[src/rtl/module_ex_mem_stage_pkg.sv]
// Shared definitions for the EX/MEM pipeline register.
// Contents: default datapath/register-address widths, control-bit indices,
// and the stage state encoding.
package module_ex_mem_stage_pkg;

  localparam int unsigned DEF_WIDTH = 32;
  localparam int unsigned DEF_RADDR = 5;
  localparam int unsigned CTL_W     = 4;

  // Bit positions inside ctl = {regwrite, memread, memwrite, memtoreg}
  localparam int unsigned CTL_REGWRITE = 3;
  localparam int unsigned CTL_MEMREAD  = 2;
  localparam int unsigned CTL_MEMWRITE = 1;
  localparam int unsigned CTL_MEMTOREG = 0;

  typedef enum logic [1:0] {
    EMPTY = 2'd0,
    FULL  = 2'd1,
    TRAP  = 2'd2
  } state_t;

endpackage

[src/rtl/module_ex_mem_stage_if.sv]
// EX/MEM stage bus: EX-side handshake and payload, MEM-side handshake and
// registered payload, and the overflow-exception signals.
// Modports:
//   master - the surrounding pipeline (drives EX payload, out_ready, flush, exc_ack)
//   slave  - the EX/MEM stage itself
interface module_ex_mem_stage_if #(
  parameter int unsigned WIDTH = module_ex_mem_stage_pkg::DEF_WIDTH,
  parameter int unsigned RADDR = module_ex_mem_stage_pkg::DEF_RADDR
) ();

  // EX side
  logic             in_valid;
  logic             in_ready;
  logic [WIDTH-1:0] alu_result;
  logic             alu_v;
  logic             ovf_check;
  logic [WIDTH-1:0] store_data;
  logic [RADDR-1:0] rd_in;
  logic [WIDTH-1:0] pc_in;
  logic [3:0]       ctl_in;
  logic             flush;

  // MEM side
  logic             out_valid;
  logic             out_ready;
  logic [WIDTH-1:0] result_q;
  logic             zero_q;
  logic [WIDTH-1:0] store_q;
  logic [RADDR-1:0] rd_q;
  logic [3:0]       ctl_q;

  // Exception
  logic             exc_ovf;
  logic [WIDTH-1:0] epc_q;
  logic             exc_pending;
  logic             exc_ack;

  modport master (
    output in_valid, alu_result, alu_v, ovf_check, store_data, rd_in, pc_in,
           ctl_in, flush, out_ready, exc_ack,
    input  in_ready, out_valid, result_q, zero_q, store_q, rd_q, ctl_q,
           exc_ovf, epc_q, exc_pending
  );

  modport slave (
    input  in_valid, alu_result, alu_v, ovf_check, store_data, rd_in, pc_in,
           ctl_in, flush, out_ready, exc_ack,
    output in_ready, out_valid, result_q, zero_q, store_q, rd_q, ctl_q,
           exc_ovf, epc_q, exc_pending
  );

endinterface

[src/rtl/module_ex_mem_stage_zero.sv]
// Zero detect: WIDTH-input NOR reduction of the ALU result bus.
// Ports: data_i (WIDTH) in, zero_o out (combinational, 1 when data_i == 0).
module module_zero_detect #(
  parameter int unsigned WIDTH = 32
) (
  input  logic [WIDTH-1:0] data_i,
  output logic             zero_o
);

  assign zero_o = ~|data_i;

endmodule

[src/rtl/module_ex_mem_stage.sv]
// EX/MEM pipeline register behind the 32-bit ripple ALU.
// Captures ALU result, derived zero flag, store data, destination and control
// on a valid/ready accept; supports stall, drain and flush. With OVF_TRAP_EN
// defined, an accepted signed add/sub whose MSB slice overflowed has its
// regwrite/memwrite squashed, records its PC in epc_q, pulses exc_ovf and
// blocks further accepts until exc_ack.
// Ports: clk, rst_n (synchronous, active-low), bus (module_ex_mem_stage_if.slave).
// Build option: OVF_TRAP_EN.
module module_ex_mem_stage
  import module_ex_mem_stage_pkg::*;
#(
  parameter int unsigned WIDTH = DEF_WIDTH,
  parameter int unsigned RADDR = DEF_RADDR
) (
  input  logic                  clk,
  input  logic                  rst_n,
  module_ex_mem_stage_if.slave  bus
);

  state_t             state_q, state_d;
  logic               out_valid_q, out_valid_d;
  logic [WIDTH-1:0]   result_q, result_d;
  logic               zero_q, zero_d;
  logic [WIDTH-1:0]   store_q, store_d;
  logic [RADDR-1:0]   rd_q, rd_d;
  logic [CTL_W-1:0]   ctl_q, ctl_d;
  logic               exc_ovf_q, exc_ovf_d;
  logic [WIDTH-1:0]   epc_q, epc_d;

  logic alu_zero_c;
  logic ovf_hit_c;
  logic exc_ack_c;
  logic trap_c;
  logic in_ready_c;
  logic accept_c;
  logic drain_c;

  module_zero_detect #(.WIDTH(WIDTH)) u_zero (
    .data_i (bus.alu_result),
    .zero_o (alu_zero_c)
  );

`ifdef OVF_TRAP_EN
  assign ovf_hit_c = bus.ovf_check & bus.alu_v;
  assign exc_ack_c = bus.exc_ack;
  assign trap_c    = (state_q == TRAP);
`else
  // Overflow inputs have no effect in this build.
  logic unused_ok;
  assign unused_ok = ^{bus.ovf_check, bus.alu_v, bus.exc_ack};
  assign ovf_hit_c = 1'b0;
  assign exc_ack_c = 1'b0;
  assign trap_c    = 1'b0;
`endif

  // A pending exception blocks new accepts; otherwise full throughput.
  assign in_ready_c = !trap_c && (!out_valid_q || bus.out_ready);
  assign accept_c   = bus.in_valid && in_ready_c && !bus.flush;
  assign drain_c    = out_valid_q && bus.out_ready;

  // State register and payload registers
  always_ff @(posedge clk) begin
    if (!rst_n) begin
      state_q     <= EMPTY;
      out_valid_q <= 1'b0;
      result_q    <= '0;
      zero_q      <= 1'b0;
      store_q     <= '0;
      rd_q        <= '0;
      ctl_q       <= '0;
      exc_ovf_q   <= 1'b0;
      epc_q       <= '0;
    end else begin
      state_q     <= state_d;
      out_valid_q <= out_valid_d;
      result_q    <= result_d;
      zero_q      <= zero_d;
      store_q     <= store_d;
      rd_q        <= rd_d;
      ctl_q       <= ctl_d;
      exc_ovf_q   <= exc_ovf_d;
      epc_q       <= epc_d;
    end
  end

  // Next-state and payload update
  always_comb begin
    state_d     = state_q;
    out_valid_d = out_valid_q;
    result_d    = result_q;
    zero_d      = zero_q;
    store_d     = store_q;
    rd_d        = rd_q;
    ctl_d       = ctl_q;
    exc_ovf_d   = 1'b0;
    epc_d       = epc_q;

    if (accept_c) begin
      out_valid_d = 1'b1;
      result_d    = bus.alu_result;
      zero_d      = alu_zero_c;
      store_d     = bus.store_data;
      rd_d        = bus.rd_in;
      ctl_d       = bus.ctl_in;
      if (ovf_hit_c) begin
        // Faulting instruction must not update architectural state.
        ctl_d[CTL_REGWRITE] = 1'b0;
        ctl_d[CTL_MEMWRITE] = 1'b0;
        epc_d               = bus.pc_in;
        exc_ovf_d           = 1'b1;
      end
    end else if (drain_c) begin
      out_valid_d = 1'b0;
    end

    // Flush kills both the held entry and any entry arriving this cycle.
    if (bus.flush) begin
      out_valid_d = 1'b0;
    end

    case (state_q)
      EMPTY, FULL: state_d = out_valid_d ? FULL : EMPTY;
      TRAP:        if (exc_ack_c) state_d = out_valid_d ? FULL : EMPTY;
      default:     state_d = EMPTY;
    endcase

    if (accept_c && ovf_hit_c) begin
      state_d = TRAP;
    end
  end

  assign bus.in_ready    = in_ready_c;
  assign bus.out_valid   = out_valid_q;
  assign bus.result_q    = result_q;
  assign bus.zero_q      = zero_q;
  assign bus.store_q     = store_q;
  assign bus.rd_q        = rd_q;
  assign bus.ctl_q       = ctl_q;
  assign bus.exc_ovf     = exc_ovf_q;
  assign bus.epc_q       = epc_q;
  assign bus.exc_pending = trap_c;

endmodule

[src/flat_wrapper.sv]
// flat-port wrapper written by rule: the top's interface ports become plain ports
module module_ex_mem_stage_flat import module_ex_mem_stage_pkg::*;
#(
  parameter int unsigned WIDTH = DEF_WIDTH,
  parameter int unsigned RADDR = DEF_RADDR
)
  (clk, rst_n, bus_in_valid, bus_alu_result, bus_alu_v, bus_ovf_check, bus_store_data, bus_rd_in, bus_pc_in, bus_ctl_in, bus_flush, bus_out_ready, bus_exc_ack, bus_in_ready, bus_out_valid, bus_result_q, bus_zero_q, bus_store_q, bus_rd_q, bus_ctl_q, bus_exc_ovf, bus_epc_q, bus_exc_pending);
  module_ex_mem_stage_if #(.WIDTH(WIDTH), .RADDR(RADDR)) bus_i ();
  input  logic clk;
  input  logic rst_n;
  input wire logic [$bits(bus_i.in_valid)-1:0] bus_in_valid;
  input wire logic [$bits(bus_i.alu_result)-1:0] bus_alu_result;
  input wire logic [$bits(bus_i.alu_v)-1:0] bus_alu_v;
  input wire logic [$bits(bus_i.ovf_check)-1:0] bus_ovf_check;
  input wire logic [$bits(bus_i.store_data)-1:0] bus_store_data;
  input wire logic [$bits(bus_i.rd_in)-1:0] bus_rd_in;
  input wire logic [$bits(bus_i.pc_in)-1:0] bus_pc_in;
  input wire logic [$bits(bus_i.ctl_in)-1:0] bus_ctl_in;
  input wire logic [$bits(bus_i.flush)-1:0] bus_flush;
  input wire logic [$bits(bus_i.out_ready)-1:0] bus_out_ready;
  input wire logic [$bits(bus_i.exc_ack)-1:0] bus_exc_ack;
  output wire logic [$bits(bus_i.in_ready)-1:0] bus_in_ready;
  output wire logic [$bits(bus_i.out_valid)-1:0] bus_out_valid;
  output wire logic [$bits(bus_i.result_q)-1:0] bus_result_q;
  output wire logic [$bits(bus_i.zero_q)-1:0] bus_zero_q;
  output wire logic [$bits(bus_i.store_q)-1:0] bus_store_q;
  output wire logic [$bits(bus_i.rd_q)-1:0] bus_rd_q;
  output wire logic [$bits(bus_i.ctl_q)-1:0] bus_ctl_q;
  output wire logic [$bits(bus_i.exc_ovf)-1:0] bus_exc_ovf;
  output wire logic [$bits(bus_i.epc_q)-1:0] bus_epc_q;
  output wire logic [$bits(bus_i.exc_pending)-1:0] bus_exc_pending;
  assign bus_i.in_valid = bus_in_valid;
  assign bus_i.alu_result = bus_alu_result;
  assign bus_i.alu_v = bus_alu_v;
  assign bus_i.ovf_check = bus_ovf_check;
  assign bus_i.store_data = bus_store_data;
  assign bus_i.rd_in = bus_rd_in;
  assign bus_i.pc_in = bus_pc_in;
  assign bus_i.ctl_in = bus_ctl_in;
  assign bus_i.flush = bus_flush;
  assign bus_i.out_ready = bus_out_ready;
  assign bus_i.exc_ack = bus_exc_ack;
  assign bus_in_ready = bus_i.in_ready;
  assign bus_out_valid = bus_i.out_valid;
  assign bus_result_q = bus_i.result_q;
  assign bus_zero_q = bus_i.zero_q;
  assign bus_store_q = bus_i.store_q;
  assign bus_rd_q = bus_i.rd_q;
  assign bus_ctl_q = bus_i.ctl_q;
  assign bus_exc_ovf = bus_i.exc_ovf;
  assign bus_epc_q = bus_i.epc_q;
  assign bus_exc_pending = bus_i.exc_pending;
  module_ex_mem_stage #(.WIDTH(WIDTH), .RADDR(RADDR)) u_core (.clk(clk), .rst_n(rst_n), .bus(bus_i));
endmodule
[config.mk]
export PLATFORM = asap7
export DESIGN_NAME = module_ex_mem_stage_flat
export DESIGN_NICKNAME = d
export VERILOG_FILES = /design/src/rtl/module_ex_mem_stage_pkg.sv /design/src/rtl/module_ex_mem_stage_if.sv /design/src/rtl/module_ex_mem_stage_zero.sv /design/src/rtl/module_ex_mem_stage.sv /design/src/flat_wrapper.sv
export SDC_FILE = /design/constraint.sdc
export NUM_CORES = 1
export LEC_CHECK = 0
export BUFFER_PORTS_ARGS = -buffer_cell BUFx2_ASAP7_75t_R
export CAP_MARGIN = 20
export CORE_UTILIZATION = 35
export CORNER = BC
export DETAILED_ROUTE_END_ITERATION = 10
export HOLD_SLACK_MARGIN = 6.0
export PLACE_DENSITY = 0.71
export SLEW_MARGIN = 15
export SYNTH_ARGS = -nofsm -noshare
export SYNTH_HDL_FRONTEND = slang
export SYNTH_HIERARCHICAL = 1
export SYNTH_MINIMUM_KEEP_SIZE = 0
export SYNTH_SLANG_ARGS = --single-unit
[constraint.sdc]
# times in ps, capacitances in fF
create_clock -name clk -period 240 [get_ports clk]
set_input_delay 36 -clock clk [delete_from_list [all_inputs] [get_ports clk]]
set_output_delay 36 -clock clk [all_outputs]
set_load 5 [all_outputs]
==> results.toml, run 1 <==
[floorplanning]
floorplan.die.width_um = 13.9
placeableCoreArea_um2 = 138
placement_rows = 43
start_util_pct = 36.0
dieHeight_um = 13.9
total_die_area_um2 = 194
ioPinCount = 223

[critical_path]
crit_path_max_fanout = 55
critPathLaunchType = "register"
timing.critical_path.required_ps = 286
cp_data_arrival_time_ps = 229
crit_path_end_kind = "register"
worst-r2r-cell-count = 4
critical_path_class = "reg -> reg"

[synth]
post_synth_main_area_contributors = "DFFHQNx1_ASAP7_75t_R (44%), OA211x2_ASAP7_75t_R (17%), OR4x1_ASAP7_75t_R (17%)"
synthDominantCellAreaShare_pct = 44.0
synth.distinct_cells = 15
yosys_warnings = 34
yosysSeqAreaShare_pct = 44.0
ys_dominant_reg_cell = "DFFHQNx1_ASAP7_75t_R"
post-synth-top-count-cell = "OR4x1_ASAP7_75t_R"
syn_avg_cell_area_um2 = 0.126
dominant_cell_type_by_area_after_synthesis = "DFFHQNx1_ASAP7_75t_R"
synth.ff_latch_count = 75
post_synth_most_frequent_cells = "OR4x1_ASAP7_75t_R (82), INVx1_ASAP7_75t_R (77), DFFHQNx1_ASAP7_75t_R (75)"
post_synth_arst_share_pct = 0
synthesis.area_um2 = 49.7
synthCells = 394

[cts]
cts.sink_count = 75
worst_skew_pair.late_latency_ps = 46
htree_num_levels = 3
postCtsSetupRepairBufs = 0
cts.root.buffer_cell = "BUFx4_ASAP7_75t_R"
cts_buffer_depth = 2
cts_made_buffers = 9
cts_resized = 0
post_cts_hold_buffer_count = 0
cts.reportedPaths.clkPinSlew_ps = 17
tritoncts = "done"

[sta]
period_share_pct = 76.4
worstMarginPinSlew_ps = 111
total_negative_slack_ps = 0
layout_skew_ps = 2.16
slew_viol_final = 0
setup_viol = 0
hold-worst-slack_ps = 12.5
min_period_ps = 183
setup_repair_after_global_routing_missed_its_margin = "false"
final_hold_fails = 0
achievable-frequency_mhz = 5460
timing.slew.headroom_pct = 65.3

[hold_path]
min-delay-path-class = "in -> reg"
worstHoldPathCells = 2

[global_routing]
global_route_wire_length_before_repair_um = 1930
vias_in_the_first_global_route = 4012
grtUsageTotal_pct = 7.82
grt_overflow_total = 0
grt_max_degree = 56

[routing]
vias_per_cell = 6.78
avgRoutedWirePerCell_um = 2.07
detailroute.via_count = 4188
final_antenna_net_count = 0
m4_wirelength_um = 150
finalWirelength_um = 1280
remaining_drc_errors = 0
drt_iter0_drc = 128
route.layer.m2.wl_um = 484
first_pass_iters = 4
dr_wl_m3_um = 530

[placed_design]
placed_cells = 602
place_hpwl_um = 904
detailed_place.area_um2 = 59.4
routabilityCongestion = 0.558
io_buffer_count = 153

[power_and_ir_drop]
vdd_ir_drop_max_mv = 4.24
p_per_area_nw_per_um2 = 18300
finalPower_mw = 1.12
cellLeakagePower_nw = 36.1

[cells_and_area]
areaGrowthSynthToFinish_pct = 23.1
fin_area_um2 = 61.2
diodes = 0
final_cell_count_no_fill = 618
fraction_of_layout_instances_using_a_drive_strength_above_1_pct = 47.9
fin_nets = 640

[run_status]
run_status = "finished, final reports clean"

[job]
max_cap_violations = 0
-- critical path, cell delays in order, from the launching register on --
cell                  delay, ps
DFFHQNx1_ASAP7_75t_R         46
NOR2x2_ASAP7_75t_R           15
BUFx3_ASAP7_75t_R            42
OR4x1_ASAP7_75t_R            35
OA211x2_ASAP7_75t_R          26
-- report_power, final --
group          internal [mW]  switching, mW
Combinational          0.103          0.158
Clock                  0.181          0.163
Sequential             0.509        0.00907
-- per-stage QoR --
stage	worst slack, ps	util (%)
floorplan	81.1	-
global placement	45.2	43.0
detailed placement	46.9	43.0
CTS	64.6	44.4
global route	53.5	44.4
finish	56.7	44.4
-- registers in the layout (all words and copies together), names as in the netlist --
| signal | cells |
|---|---|
| u_core/bus.out_valid | 1 |
| u_core/bus.zero_q | 1 |
| u_core/bus.ctl_q | 4 |
| u_core/bus.store_q | 32 |
| u_core/bus.result_q | 32 |
| u_core/bus.rd_q | 5 |
-- metal layers --
metal  global-route usage [%]  share of wire (%)
M5                       5.14                8.8
M4                       3.67                 12
M2                       16.5                 38
M6                          0                  0
M3                       13.6                 42
M7                          0                  0
-- kinds of logic (layout without fill, tap and decap cells) --
logic type	Yosys count	in the layout	share of synthesized area (%)
buffers and inverters	152	257	19.8
other	1	34	0.0880
AO/OA/AOI/OAI	75	75	17.6
flip-flops	75	75	44.0
AND/OR/NAND/NOR	91	91	18.6
-- placed cells by master, fill, tap and decap left out, types with 2 or more instances in the layout --
cell type	n
BUFx2_ASAP7_75t_R	156
BUFx4_ASAP7_75t_R	9
INVx1_ASAP7_75t_R	77
DFFHQNx1_ASAP7_75t_R	75
BUFx12_ASAP7_75t_R	2
OA211x2_ASAP7_75t_R	74
NAND2x1_ASAP7_75t_R	2
BUFx3_ASAP7_75t_R	9
OR4x1_ASAP7_75t_R	82
TIELOx1_ASAP7_75t_R	34
BUFx4f_ASAP7_75t_R	2
NOR2x1_ASAP7_75t_R	4
-- final cells by class --
type                    count  area [um2]
fillers                   703        76.7
flip-flops and latches     75        21.9
multi-input cells         166        18.0
repair buffers            163        12.1
inverters                  78        3.44
well taps                  86        2.51
clock buffers              16        1.84
tie cells                  34        1.49
-- path summary, 6_finish.rpt --
| path | from | end | slack [ps] |
|---|---|---|---|
| setup reg to reg | u_core/bus.out_valid | u_core/bus.ctl_q[3] | 57 |
| setup / recovery | u_core/bus.out_valid | u_core/bus.ctl_q[3] | 57 |
| hold / removal | bus_in_valid | u_core/bus.out_valid | 13 |
| hold reg to reg | u_core/bus.result_q[21] | u_core/bus.result_q[21] | 50 |
Power figures use the tool's default switching activity.
==> run 2, diff against run 1 <==
ABC_AREA = 1   (was default)
PLACE_DENSITY = 0.7   (was 0.71)
clock period = 160 ps   (was 240 ps; I/O delays follow)
==> run 2 against run 1 <==
  * Critical endpoint is now bus_in_ready
  * The run now ends with setup timing unresolved
  * Design area increased by 44%
  * Sequential share of layout area decreased by 11 points
  * Critical path depth unchanged
  * Cell count increased by 39%
  * Non-clock buffer count increased by 137
  * Largest cell class is now multi-input gates
  * Clock power increased by 50%
  * Sequential power increased by 46%
  * Worst setup slack got worse by 65 ps
  * Power increased by 56%
  * Via count increased by 21%
  * Clock skew increased by 0.35 ps
==> results.toml, run 2 <==
[run_status]
run_status = "complete, but fails checks"
failed_checks = "setup timing"

[floorplanning]
ioPinCount = 223
dieHeight_um = 15.5
placement_rows = 49
floorplan.die.width_um = 15.5
total_die_area_um2 = 241
placeableCoreArea_um2 = 178
start_util_pct = 35.9

[synth]
synth.ff_latch_count = 75
ys_dominant_reg_cell = "DFFHQNx1_ASAP7_75t_R"
synthesis.area_um2 = 63.9
yosys_warnings = 34
synthCells = 486
synthDominantCellAreaShare_pct = 34.2
post-synth-top-count-cell = "INVx1_ASAP7_75t_R"
post_synth_main_area_contributors = "DFFHQNx1_ASAP7_75t_R (34%), NAND3x1_ASAP7_75t_R (19%), AOI21x1_ASAP7_75t_R (14%)"
syn_avg_cell_area_um2 = 0.132
dominant_cell_type_by_area_after_synthesis = "DFFHQNx1_ASAP7_75t_R"
synth.distinct_cells = 14
post_synth_arst_share_pct = 0
yosysSeqAreaShare_pct = 34.2
post_synth_most_frequent_cells = "INVx1_ASAP7_75t_R (78), DFFHQNx1_ASAP7_75t_R (75), AOI21x1_ASAP7_75t_R (74), NAND3x1_ASAP7_75t_R (74), OAI21x1_ASAP7_75t_R (74)"

[critical_path]
setup_slack_on_the_worst_flop_to_flop_path_ps = -0.09
critical_path.reg2reg.startpoint = "u_core/bus.out_valid"
r2r_end = "u_core/bus.store_q[26]"
crit_path_max_fanout = 2
worst-r2r-cell-count = 6
critical_path_class = "reg -> out"
cp_data_arrival_time_ps = 145
critPathLaunchType = "register"
timing.critical_path.required_ps = 136
crit_path_end_kind = "output port"

[cts]
cts.reportedPaths.clkPinSlew_ps = 17
cts_made_buffers = 9
cts.root.buffer_cell = "BUFx4_ASAP7_75t_R"
cts.sink_count = 75
htree_num_levels = 3
worst_skew_pair.late_latency_ps = 47
tritoncts = "done"
cts_buffer_depth = 2

[power_and_ir_drop]
pwr-share-seq_pct = 43.2
p_per_area_nw_per_um2 = 19900
finalPower_mw = 1.75
cellLeakagePower_nw = 53.1
power_switching_share_pct = 31.4
share_clk_of_total_power_pct = 29.4
power_switching_mw = 0.550
p_comb_share_pct = 27.4
internal_power_mw = 1.20
vdd_ir_drop_max_mv = 6.21

[routing]
dr_wl_m3_um = 764
drt_iter0_drc = 111
detailroute.via_count = 5050
finalWirelength_um = 1560
vias_per_cell = 5.89
m4_wirelength_um = 129
avgRoutedWirePerCell_um = 1.82
final_antenna_net_count = 0
route.layer.m2.wl_um = 576
remaining_drc_errors = 0
first_pass_iters = 4

[sta]
period_share_pct = 105
layout_skew_ps = 2.50
achievable-frequency_mhz = 5930
final_hold_fails = 0
worstMarginPinSlew_ps = 52.5
setup_viol = 2
finalWorstSetupSlack_ps = -8.75
hold-worst-slack_ps = 8.37
total_negative_slack_ps = -8.84
timing.slew.headroom_pct = 83.6
slew_viol_final = 0
min_period_ps = 169
setup_repair_after_global_routing_missed_its_margin = "true"

[cells_and_area]
biggestRegsByFlops = "u_core/bus.result_q: 32 flops, u_core/bus.store_q: 32 flops, u_core/bus.rd_q: 5 flops"
areaGrowthSynthToFinish_pct = 37.5
final_cell_count_no_fill = 858
fraction_of_layout_instances_using_a_drive_strength_above_1_pct = 42.4
fillerInstances = 830
layout.cells.most_common = "BUFx2_ASAP7_75t_R"
diodes = 0
fin_nets = 869
final_cell_mix = "BUFx2_ASAP7_75t_R (268), INVx1_ASAP7_75t_R (77), DFFHQNx1_ASAP7_75t_R (75)"

[placed_design]
place_hpwl_um = 1130
routabilityCongestion = 0.546
place_worst_setup_slack_ps = 11.5
placed_cells = 726
io_buffer_count = 153

[global_routing]
global_route_wire_length_before_repair_um = 2490
grtUsageTotal_pct = 8.03
grt_max_degree = 22
grt_overflow_total = 0
vias_in_the_first_global_route = 5136

[hold_path]
worstHoldPathCells = 4
hold_path_startpoint = "bus_alu_result[14]"
min-delay-path-class = "in -> reg"
worstHoldEndpoint = "u_core/bus.result_q[14]"

[job]
max_cap_violations = 0
[run 2: cell count changes after synthesis, sizes merged]
cell and change:
AND3 -1, OAI21 +73, AOI21 +74, OA211 -73, NAND2 +9, OR4 -82
INV +1, AND4 -1, NOR2 +18, NAND3 +74
[run 2: final cells by class]
type	instances	area, um2	area share, %
clock buffer	15	1.81	2.06
inverter	79	3.51	4.00
multi-input combinational	257	32.5	36.9
sequential	75	21.9	24.9
tap	98	2.86	3.25
tie	34	1.49	1.69
timing repair buffer	300	23.9	27.2
[run 2: logic make-up (layout without fill, tap and decap cells)]
family,count (synthesis),in the layout,share of synthesized area [%]
buffers and inverters,153,394,15.1
AND/OR/NAND/NOR,108,108,23.4
flip-flops,75,75,34.2
AO/OA/AOI/OAI,149,149,27.2
other,1,34,0.0684
[run 2: worst max-delay path by stage]
stage,startpoint,endpoint,slack (ps),depth (start not counted)
after floorplan,u_core/bus.out_valid,u_core/bus.ctl_q[1],19,6
after global routing,u_core/bus.out_valid,bus_in_ready,-15,4
after CTS,u_core/bus.out_valid,bus_in_ready,-11,4
final,u_core/bus.out_valid,bus_in_ready,-9,4
after global placement,u_core/bus.out_valid,bus_in_ready,13,4
after detailed placement,u_core/bus.out_valid,u_core/bus.store_q[15],11,5
[run 2: critical path: stages (launching register included)]
cell and delay, ps:
DFFHQNx1_ASAP7_75t_R 46, NOR2x2_ASAP7_75t_R 15, INVx4_ASAP7_75t_R 9, BUFx12f_ASAP7_75t_R 13
BUFx12f_ASAP7_75t_R 12
[run 2: per-layer routing]
metal	share of wire (%)	up-vias	GRT usage (%)
M7	0	-	0
M6	0	0	0
M5	5.8	0	3.07
M4	8.3	110	3.20
M3	49	300	16.3
M2	37	2604	16.6
M1	-	2036	-
[run 2: repair_timing]
item / CTS / global route
setup endpoints to repair: 1 / 44
setup buffers: 2 / 0
pin swaps: 1 / 0
hold buffers: 108 / 7
hold endpoints to repair: 75 / 7
resized for setup: 9 / 4
[run 2: per-stage QoR]
stage / cell area, um2 / utilization, %
global placement: 76.9 / 43.2
floorplan: 65.4 / -
global route: 87.9 / 49.4
finish: 87.9 / 49.4
CTS: 87.1 / 49.0
detailed placement: 76.9 / 43.2
[run 2: power by group through the flow]
| stage | Clock, mW | Sequential, mW | Combinational, mW |
|---|---|---|---|
| floorplan | 0 | 0.781 | 0.311 |
| global placement | 0 | 0.781 | 0.409 |
| detailed placement | 0 | 0.781 | 0.413 |
| CTS | 0.524 | 0.756 | 0.475 |
| global route | 0.545 | 0.756 | 0.499 |
| finish | 0.515 | 0.756 | 0.480 |
==> run 3, diff against run 2 <==
RECOVER_POWER = 100   (was default)
==> run 3 against run 2 <==
  * The run still ends with setup timing unresolved
  * Non-clock buffer count stayed put
  * Count of clock-buffer cells in the layout stayed put
  * Utilization is 0.074 points lower
  * Worst setup slack hardly changed
  * Critical path depth stayed put
  * Clock skew hardly changed
  * Clock power hardly changed
  * Sequential cell count stayed put
  * Sequential share of layout area hardly changed
  * Sequential power hardly changed
==> results.toml, run 3 (synthesized netlist as in run 2, its figures left out) <==
[routing]
first_pass_iters = 4
detailroute.via_count = 5054
finalWirelength_um = 1560
final_antenna_net_count = 0
avgRoutedWirePerCell_um = 1.82
drt_iter0_drc = 108
remaining_drc_errors = 0
vias_per_cell = 5.89

[hold_path]
hold_path_startpoint = "bus_alu_result[14]"
min-delay-path-class = "in -> reg"

[critical_path]
critical_path_cell_by_cell = "NOR2x2 -> INVx4 -> BUFx12f -> BUFx12f"
worstSetupEndpoint = "bus_in_ready"
critPathLaunchType = "register"
slowest_delay_ps = 46
path_length_in_cells_of_the_critical_path = 4
cp_data_arrival_time_ps = 145
critical_path.reg2reg.startpoint = "u_core/bus.out_valid"
critical_path.startpoint = "u_core/bus.out_valid"
critical_path_class = "reg -> out"
setup_slack_on_the_worst_flop_to_flop_path_ps = -0.1
worst_path_dominant_cell_family = "flip-flops"
cp_common_cell = "BUFx12f_ASAP7_75t_R"
timing.critical_path.required_ps = 136
timing.critical_path.buf_inv = 3
worst-r2r-cell-count = 6
crit_path_end_kind = "output port"
crit_path_max_fanout = 2
timing.critical_path.slowest_stage_cell = "DFFHQNx1_ASAP7_75t_R"
r2r_end = "u_core/bus.store_q[26]"

[cts]
htree_num_levels = 3
cts_buffer_depth = 2
tritoncts = "done"
cts.reportedPaths.clkPinSlew_ps = 17
cts.sink_count = 75
cts.root.buffer_cell = "BUFx4_ASAP7_75t_R"
worst_skew_pair.late_latency_ps = 47
cts_made_buffers = 9

[sta]
total_negative_slack_ps = -8.87
final_hold_fails = 0
achievable-frequency_mhz = 5930
setup_viol = 2
worstMarginPinSlew_ps = 52.5
finalWorstSetupSlack_ps = -8.77
slew_viol_final = 0
period_share_pct = 105
setup_repair_after_global_routing_missed_its_margin = "true"
timing.slew.headroom_pct = 83.6
layout_skew_ps = 2.53
min_period_ps = 169
hold-worst-slack_ps = 8.36

[cells_and_area]
final_cell_mix = "BUFx2_ASAP7_75t_R (269), INVx1_ASAP7_75t_R (77), DFFHQNx1_ASAP7_75t_R (75)"
final_cell_count_no_fill = 858
fillerInstances = 831
areaGrowthSynthToFinish_pct = 37.2
biggestRegsByFlops = "u_core/bus.result_q: 32 flops, u_core/bus.store_q: 32 flops, u_core/bus.rd_q: 5 flops"
fraction_of_layout_instances_using_a_drive_strength_above_1_pct = 42.4
diodes = 0
fin_nets = 869
layout.cells.most_common = "BUFx2_ASAP7_75t_R"

[floorplanning]
placement_rows = 49
floorplan.die.width_um = 15.5
start_util_pct = 35.9
dieHeight_um = 15.5
placeableCoreArea_um2 = 178
ioPinCount = 223
total_die_area_um2 = 241

[placed_design]
place_hpwl_um = 1130
io_buffer_count = 153
routabilityCongestion = 0.546
placed_cells = 726
place_worst_setup_slack_ps = 11.5

[power_and_ir_drop]
p_comb_share_pct = 27.4
power_switching_mw = 0.550
vdd_ir_drop_max_mv = 6.21
p_per_area_nw_per_um2 = 20000
cellLeakagePower_nw = 52.9
share_clk_of_total_power_pct = 29.4
pwr-share-seq_pct = 43.2
internal_power_mw = 1.20
finalPower_mw = 1.75
power_switching_share_pct = 31.4

[global_routing]
gr-max-usage-layer = "M2"
grt_max_degree = 22
grtUsageTotal_pct = 8.03
gr-usage-m4_pct = 3.20
global_route_wire_length_before_repair_um = 2490
vias_in_the_first_global_route = 5136
m2_usage_pct = 16.6
grt_overflow_total = 0
grt.m3_usage_pct = 16.3

[job]
max_cap_violations = 0

[run_status]
run_status = "complete, but fails checks"
failed_checks = "setup timing"
-- run 3: changes by cell type in the layout (fill, tap and decap cells not counted) --
| cell | change |
|---|---|
| BUFx6f_ASAP7_75t_R | -2 |
| BUFx2_ASAP7_75t_R | +1 |
| BUFx3_ASAP7_75t_R | +1 |
-- run 3: how the worst min path moves through the flow --
| stage | endpoint | slack (ps) | depth (start not counted) |
|---|---|---|---|
| after floorplan | u_core/bus.result_q[22] | 32 | 2 |
| after global placement | u_core/bus.store_q[13] | 43 | 3 |
| after detailed placement | u_core/bus.result_q[6] | 44 | 3 |
| after CTS | u_core/bus.result_q[21] | 6 | 4 |
| after global routing | u_core/bus.result_q[20] | 6 | 4 |
| final | u_core/bus.result_q[14] | 8 | 4 |
-- run 3: per-layer routing --
| layer | share of wire, % | routed length (um) |
|---|---|---|
| M2 | 37 | 577 |
| M3 | 49 | 763 |
| M4 | 8.2 | 128 |
| M5 | 5.8 | 90 |
| M6 | 0 | 0 |
| M7 | 0 | 0 |
-- run 3: what timing repair did --
| action | in CTS | in global routing |
|---|---|---|
| pin swaps | 1 | 0 |
| setup buffers | 2 | 0 |
| hold endpoints to repair | 75 | 7 |
| resized for setup | 9 | 4 |
| hold buffers | 108 | 7 |
| setup endpoints to repair | 1 | 44 |
-- run 3: final cells by class --
| class | count | area [um2] | area share [%] |
|---|---|---|---|
| clock buffer | 15 | 1.81 | 2.06 |
| inverter | 79 | 3.51 | 4.01 |
| multi-input combinational | 257 | 32.5 | 37.0 |
| sequential | 75 | 21.9 | 24.9 |
| tap | 98 | 2.86 | 3.26 |
| tie | 34 | 1.49 | 1.70 |
| timing repair buffer | 300 | 23.7 | 27.1 |
-- run 3: worst register-to-register path: cells and delay by family (launching register included) --
family	cells	stage delay, ps
AO/OA/AOI/OAI	1	10
AND/OR/NAND/NOR	2	33
flip-flops	1	46
buffers and inverters	3	60
-- run 3: per-stage QoR --
step                utilization, %  area (um2)
floorplan                        -        65.4
global placement              43.2        76.9
detailed placement            43.2        76.9
CTS                           49.0        87.1
global route                  49.3        87.7
finish                        49.3        87.7
-- run 3: power by group through the flow --
| stage | Clock, mW | Sequential (mW) | Combinational [mW] |
|---|---|---|---|
| global placement | 0 | 0.781 | 0.409 |
| global route | 0.545 | 0.756 | 0.499 |
| floorplan | 0 | 0.781 | 0.311 |
| detailed placement | 0 | 0.781 | 0.413 |
| CTS | 0.524 | 0.756 | 0.475 |
| finish | 0.515 | 0.756 | 0.479 |
